**src/rtl/reel_speed_scheduler.sv**
```systemverilog
// Reel speed sequencer: ramps the clock-divider speed word up to cruise, holds it,
// then ramps it back down to idle, pulsing div_rst on every speed change.
module reel_speed_scheduler #(
    parameter int unsigned MIN_SPEED     = 2,
    parameter int unsigned MAX_SPIN      = 20,
    parameter int unsigned SPEED_STEP    = 2,
    parameter int unsigned STEP_CYCLES   = 2500000,
    parameter int unsigned CRUISE_CYCLES = 50000000
) (
    input  logic        clk,
    input  logic        rst,
    input  logic        start,
    input  logic        stop,
    output logic [25:0] speed,
    output logic        div_rst,
    output logic        busy,
    output logic        done
);
    typedef enum logic [2:0] {S_IDLE, S_ACCEL, S_CRUISE, S_DECEL, S_DONE} state_t;

    localparam logic [31:0] STEP_LAST   = 32'(STEP_CYCLES - 1);
    localparam logic [31:0] CRUISE_LAST = 32'(CRUISE_CYCLES - 1);
    localparam logic [26:0] MIN_W       = 27'(MIN_SPEED);
    localparam logic [26:0] MAX_W       = 27'(MAX_SPIN);
    localparam logic [26:0] STEP_W      = 27'(SPEED_STEP);
    localparam logic [25:0] MIN_26      = 26'(MIN_SPEED);
    localparam logic [25:0] MAX_26      = 26'(MAX_SPIN);
    localparam logic [25:0] STEP_26     = 26'(SPEED_STEP);

    state_t      r_state, w_state_nxt;
    logic [25:0] r_step_tmr, r_cruise_tmr, r_speed;
    logic        r_div_rst, r_busy, r_done;
    logic        w_step, w_cruise_to;
    logic [26:0] w_sum;
    logic [25:0] w_up, w_dn, w_speed_nxt;
    logic        w_div_rst_nxt, w_busy_nxt, w_done_nxt;

    assign w_step      = ({6'd0, r_step_tmr} == STEP_LAST);
    assign w_cruise_to = ({6'd0, r_cruise_tmr} == CRUISE_LAST);

    // Saturating ramp arithmetic done in 27 bits so neither end can wrap
    assign w_sum = {1'b0, r_speed} + STEP_W;
    assign w_up  = (w_sum > MAX_W) ? MAX_26 : w_sum[25:0];
    assign w_dn  = ({1'b0, r_speed} < (MIN_W + STEP_W)) ? MIN_26 : (r_speed - STEP_26);

    always_ff @(posedge clk or posedge rst) begin
        if (rst) begin
            r_state      <= S_IDLE;
            r_step_tmr   <= '0;
            r_cruise_tmr <= '0;
            r_speed      <= MIN_26;
            r_div_rst    <= 1'b0;
            r_busy       <= 1'b0;
            r_done       <= 1'b0;
        end else begin
            r_state   <= w_state_nxt;
            r_speed   <= w_speed_nxt;
            r_div_rst <= w_div_rst_nxt;
            r_busy    <= w_busy_nxt;
            r_done    <= w_done_nxt;
            if (w_state_nxt != r_state) begin
                r_step_tmr   <= '0;
                r_cruise_tmr <= '0;
            end else begin
                if (r_state == S_ACCEL || r_state == S_DECEL)
                    r_step_tmr <= w_step ? '0 : r_step_tmr + 26'd1;
                if (r_state == S_CRUISE)
                    r_cruise_tmr <= r_cruise_tmr + 26'd1;
            end
        end
    end

    always_comb begin
        w_state_nxt = r_state;
        case (r_state)
            S_IDLE:   if (start) w_state_nxt = S_ACCEL;
            S_ACCEL: begin
                if (stop)                        w_state_nxt = S_DECEL;
                else if (w_step && w_up == MAX_26) w_state_nxt = S_CRUISE;
            end
            S_CRUISE: if (stop || w_cruise_to) w_state_nxt = S_DECEL;
            S_DECEL:  if (w_step && w_dn == MIN_26) w_state_nxt = S_DONE;
            S_DONE:   w_state_nxt = S_IDLE;
            default:  w_state_nxt = S_IDLE;
        endcase
    end

    always_comb begin
        w_speed_nxt = r_speed;
        case (r_state)
            S_IDLE:   w_speed_nxt = MIN_26;
            S_ACCEL:  if (!stop && w_step) w_speed_nxt = w_up;
            S_CRUISE: w_speed_nxt = MAX_26;
            S_DECEL:  if (w_step) w_speed_nxt = w_dn;
            default:  w_speed_nxt = r_speed;
        endcase
        // Suppressing back-to-back pulses only matters when a step lands every cycle
        w_div_rst_nxt = !r_div_rst &&
                        ((r_state == S_IDLE && start) || (w_speed_nxt != r_speed));
        w_busy_nxt    = (w_state_nxt == S_ACCEL) || (w_state_nxt == S_CRUISE) ||
                        (w_state_nxt == S_DECEL);
        w_done_nxt    = (w_state_nxt == S_DONE);
    end

    assign speed   = r_speed;
    assign div_rst = r_div_rst;
    assign busy    = r_busy;
    assign done    = r_done;

endmodule

```
**config.mk**
```make
export PLATFORM = ihp-sg13g2
export DESIGN_NAME = reel_speed_scheduler
export DESIGN_NICKNAME = d
export VERILOG_FILES = /design/src/rtl/reel_speed_scheduler.sv
export SDC_FILE = /design/constraint.sdc
export NUM_CORES = 1
export LEC_CHECK = 0
export BUFFER_PORTS_ARGS = -buffer_cell sg13g2_buf_2
export CORE_AREA = 20 20 158 161
export CTS_CLUSTER_DIAMETER = 80
export DETAILED_ROUTE_END_ITERATION = 8
export DIE_AREA = 0 0 178 181
export GPL_TIMING_DRIVEN = 0
export HOLD_SLACK_MARGIN = 0.05
export PLACE_DENSITY = 0.71
export RECOVER_POWER = 50
export SLEW_MARGIN = 20
export SYNTH_ARGS = -nofsm -noshare
export SYNTH_HDL_FRONTEND = slang
export SYNTH_SLANG_ARGS = --single-unit
```
**constraint.sdc**
```tcl
create_clock -name clk -period 2.2 [get_ports clk]
set_clock_uncertainty 0.2 [all_clocks]
set_input_delay 0.22 -clock clk [delete_from_list [all_inputs] [get_ports clk]]
set_output_delay 0.22 -clock clk [all_outputs]
set_load 0.02 [all_outputs]
```
==> reports/metrics.json <==
{
  "antenna_found_initial": {"value": 0},
  "grt_max_degree": {"value": 17},
  "well_tap_count": {"value": 0},
  "timing.critical_path.from_type": {"value": "flip-flop"},
  "route.detailed.wl_per_inst": {"value": 25.6, "unit": "um"},
  "static-leakage-power": {"value": 560, "unit": "nW"},
  "p_per_cell_area": {"value": 278, "unit": "mW/mm^2"},
  "overflow": {"value": 0},
  "post_synth_num_cell_types": {"value": 34},
  "r2r-end": {"value": "div_rst"},
  "grt_setup_unrepaired": {"value": "true"},
  "synthesis.instances": {"value": 586},
  "final_layout_size_suffix_gt1_share": {"value": 20.5, "unit": "%"},
  "post-place-ws": {"value": -0.508, "unit": "ns"},
  "die_outline_width": {"value": 178, "unit": "um"},
  "violations": {"value": "max-fanout violations"},
  "cts.reportedPaths.clkPinSlew": {"value": 0.04, "unit": "ns"},
  "antenna-diode-count": {"value": 0},
  "synth_sequential_area_ratio": {"value": 43.7, "unit": "%"},
  "hp-class": {"value": "in2reg"},
  "track_usage": {"value": 7.49, "unit": "%"},
  "insertion_delay": {"value": 0.34, "unit": "ns"},
  "final_instance_area": {"value": 0.0108, "unit": "mm^2"},
  "critPathArrivalTime": {"value": 2.19, "unit": "ns"},
  "detailedRoute.firstIterationViolations": {"value": 352},
  "reg2regPathDepth": {"value": 13},
  "routed_wl": {"value": 18300, "unit": "um"},
  "outcome": {"value": "finished with violations"},
  "syn-cell-area": {"value": 0.00930, "unit": "mm^2"},
  "drv_fanout": {"value": 1},
  "timing.slew.headroom": {"value": 88.0, "unit": "%"},
  "antenna_violating_nets_post_route": {"value": 0},
  "irDropWorstVdd": {"value": 13300, "unit": "uV"},
  "whs_path_depth": {"value": 5},
  "drt-vias-per-instance": {"value": 6.49},
  "hpwl": {"value": 13200, "unit": "um"},
  "maximum_fanout_along_the_worst_path": {"value": 8},
  "wire_length_on_metal3": {"value": 7630, "unit": "um"},
  "rrSetupSlack": {"value": 0.02, "unit": "ns"},
  "number_of_optimization_iterations_in_the_first_detailed_route_pass": {"value": 4},
  "fin_tns_setup": {"value": 0, "unit": "ns"},
  "report.power.total": {"value": 0.00301, "unit": "W"},
  "syn-num-nets": {"value": 590},
  "num-nets-final": {"value": 706},
  "initial_utilization": {"value": 49.6, "unit": "%"},
  "cp.required": {"value": 2.22, "unit": "ns"},
  "cts_tree": {"value": "done"},
  "hold_crit_endpoint": {"value": "r_state[0]"},
  "port-buffer-count": {"value": 32},
  "route.vias.total": {"value": 4628},
  "worstMarginPinSlew": {"value": 0.301, "unit": "ns"},
  "max_cap_violations": {"value": 0},
  "final-hold-violation-count": {"value": 0},
  "wirelength_metal2": {"value": 9720, "unit": "um"},
  "maxClockFrequency": {"value": 0.459, "unit": "GHz"},
  "metal4RoutedLength": {"value": 894, "unit": "um"},
  "report.final.slew_viol_count": {"value": 0},
  "synth_ff_type": {"value": "sg13g2_dfrbpq_1"},
  "cts_root_buffer": {"value": "sg13g2_buf_4"},
  "period_needed": {"value": 2.18, "unit": "ns"},
  "yosys_register_bits": {"value": 83},
  "die_area": {"value": 0.0322, "unit": "mm^2"},
  "setup_slack": {"value": 0.0237, "unit": "ns"},
  "die_y": {"value": 181, "unit": "um"},
  "synthDominantCellAreaShare": {"value": 43.7, "unit": "%"},
  "drc": {"value": 0},
  "ys_top_cells_by_area": {"value": "sg13g2_dfrbpq_1 44%, sg13g2_nor2_2 5.0%, sg13g2_xor2_1 4.2%"},
  "layout_worst_path_cycle_share": {"value": 98.9, "unit": "%"},
  "grt_pass1_wl": {"value": 28200, "unit": "um"},
  "timing_worst_setup_path_type": {"value": "reg2reg"},
  "clock_sink_count": {"value": 83},
  "flow.area_growth_from_synthesis": {"value": 16.4, "unit": "%"},
  "cts_htree_levels": {"value": 4},
  "reg2reg_from": {"value": "r_step_tmr[22]"},
  "yosysWarningCount": {"value": 1},
  "hold_start": {"value": "stop"},
  "gp_routability_congestion": {"value": 0.485},
  "ctsLongestPathBuffers": {"value": 2},
  "cts_inserted_buffers": {"value": 17},
  "post-synth-top-area-cell": {"value": "sg13g2_dfrbpq_1"},
  "placeableCoreArea": {"value": 0.0187, "unit": "mm^2"},
  "core.rowCount": {"value": 36},
  "top_level_ports": {"value": 33},
  "dpl-instance-area": {"value": 0.00982, "unit": "mm^2"},
  "final-setup-viol-count": {"value": 0},
  "critical_path.endpoint_type": {"value": "flip-flop"},
  "syn_avg_cell_area": {"value": 15.9, "unit": "um^2"},
  "vias_in_the_first_global_route": {"value": 4473}
}
critical path, stage by stage (launching register included):
cell             delay [ns]
sg13g2_dfrbpq_2        0.21
sg13g2_nand2b_1        0.12
sg13g2_nor4_2          0.22
sg13g2_buf_1           0.13
sg13g2_nand4_1         0.12
sg13g2_buf_1           0.15
sg13g2_buf_1           0.12
sg13g2_buf_2           0.13
sg13g2_nor3_1          0.10
sg13g2_a21oi_1         0.12
sg13g2_nor4_2          0.17
sg13g2_nor4_1          0.08
sg13g2_and4_1          0.11
sg13g2_a21oi_1         0.07
sequential cells by signal (all words and copies together) (netlist names):
register / flops
r_state: 2
busy: 1
speed: 26
r_step_tmr: 26
div_rst: 1
r_cruise_tmr: 26
done: 1
cell families (layout without fill, tap and decap cells):
| kind of cell | Yosys count | count (layout) | share of synthesized area, % |
|---|---|---|---|
| flip-flops | 83 | 83 | 43.7 |
| AND/OR/NAND/NOR | 291 | 291 | 30.1 |
| AO/OA/AOI/OAI | 91 | 91 | 9.96 |
| XOR/XNOR | 50 | 50 | 7.80 |
| buffers and inverters | 67 | 194 | 7.63 |
| multiplexers | 4 | 4 | 0.780 |
per-layer routing:
layer	vias up	GRT usage [%]	share of wire (%)
Metal1	2323	-	-
Metal2	2139	19.0	53
Metal3	162	11.6	42
Metal4	4	0.152	4.9
Metal5	-	0	0.077
area by class of cell:
cell class              count  area [um^2]
fillers                  1015         7910
multi-input cells         436         4690
flip-flops and latches     83         4080
repair buffers            104          924
plain buffers              38          552
clock buffers              17          392
inverters                  22          120
clock inverters            13         70.8
worst max path at each step:
stage,startpoint,to,cells after the start
2_1_floorplan,speed[8],r_step_tmr[10],13
3_3_place_gp,rst,div_rst,2
3_5_place_dp,speed[16],r_step_tmr[8],13
4_1_cts,r_step_tmr[6],r_step_tmr[8],13
5_1_grt,r_step_tmr[22],div_rst,13
6_report,r_step_tmr[22],div_rst,13
placed cells by master, fill, tap and decap left out, types with 3 or more instances in the layout:
master and instances:
sg13g2_nand2_2 3, sg13g2_a21oi_1 19, sg13g2_nor3_2 9, sg13g2_a21oi_2 5, sg13g2_buf_8 24, sg13g2_nor4_2 10
sg13g2_nor2_2 46, sg13g2_nor4_1 11, sg13g2_nand2_1 51, sg13g2_nand2b_1 9, sg13g2_a221oi_1 7, sg13g2_nor2b_1 7
sg13g2_xnor2_1 23, sg13g2_and4_1 5, sg13g2_dfrbpq_2 10, sg13g2_dfrbpq_1 73, sg13g2_mux2_1 4, sg13g2_and2_1 16
sg13g2_and3_1 7, sg13g2_a22oi_1 7, sg13g2_o21ai_1 42, sg13g2_buf_1 101, sg13g2_nand3_1 22, sg13g2_nand4_1 22
sg13g2_buf_2 21, sg13g2_inv_1 35, sg13g2_xor2_1 27, sg13g2_or4_1 7, sg13g2_nor2_1 37, sg13g2_buf_16 6
sg13g2_buf_4 5, sg13g2_or2_1 7, sg13g2_nor3_1 14, sg13g2_a21o_1 11
report_power, final:
group / internal, W / switching [W]
Sequential: 0.00198 / 0
Clock: 0.000567 / 0.000430
Combinational: 0.00000612 / 0.0000250
through the flow:
step | instances | hold WS (ns) | util, %
after floorplan | 586 | 0.0955 | -
final | 713 | 0.0637 | 57.8
after global placement | 618 | 0.0369 | 51.2
after detailed placement | 649 | 0.0378 | 52.4
after global routing | 713 | 0.0610 | 57.8
after CTS | 694 | 0.0514 | 56.2
synthesized netlist by cell type (4+ instances only):
master	number
sg13g2_nand4_1	22
sg13g2_buf_1	34
sg13g2_nand2_1	52
sg13g2_nand3_1	22
sg13g2_mux2_1	4
sg13g2_nor2_2	43
sg13g2_nor2b_1	7
sg13g2_a221oi_1	7
sg13g2_nor3_2	7
sg13g2_dfrbpq_1	83
sg13g2_o21ai_1	42
sg13g2_xor2_1	27
sg13g2_and4_1	7
sg13g2_nor2_1	40
sg13g2_or2_1	7
sg13g2_nor4_1	20
sg13g2_a21o_1	11
sg13g2_nand2b_1	11
sg13g2_and3_1	8
sg13g2_a21oi_1	22
sg13g2_xnor2_1	23
sg13g2_and2_1	18
sg13g2_buf_16	6
sg13g2_a22oi_1	7
sg13g2_or4_1	7
sg13g2_nor3_1	16
sg13g2_inv_1	22
repair_timing:
item	4_1_cts	5_1_grt
setup buffers	16	23
endpoints found under the setup margin	63	56
endpoints found under the hold margin	2	0
hold buffers	2	0
pin swaps	10	19
gates resized for setup	25	40
No activity file was read; power rests on OpenSTA's default activity.
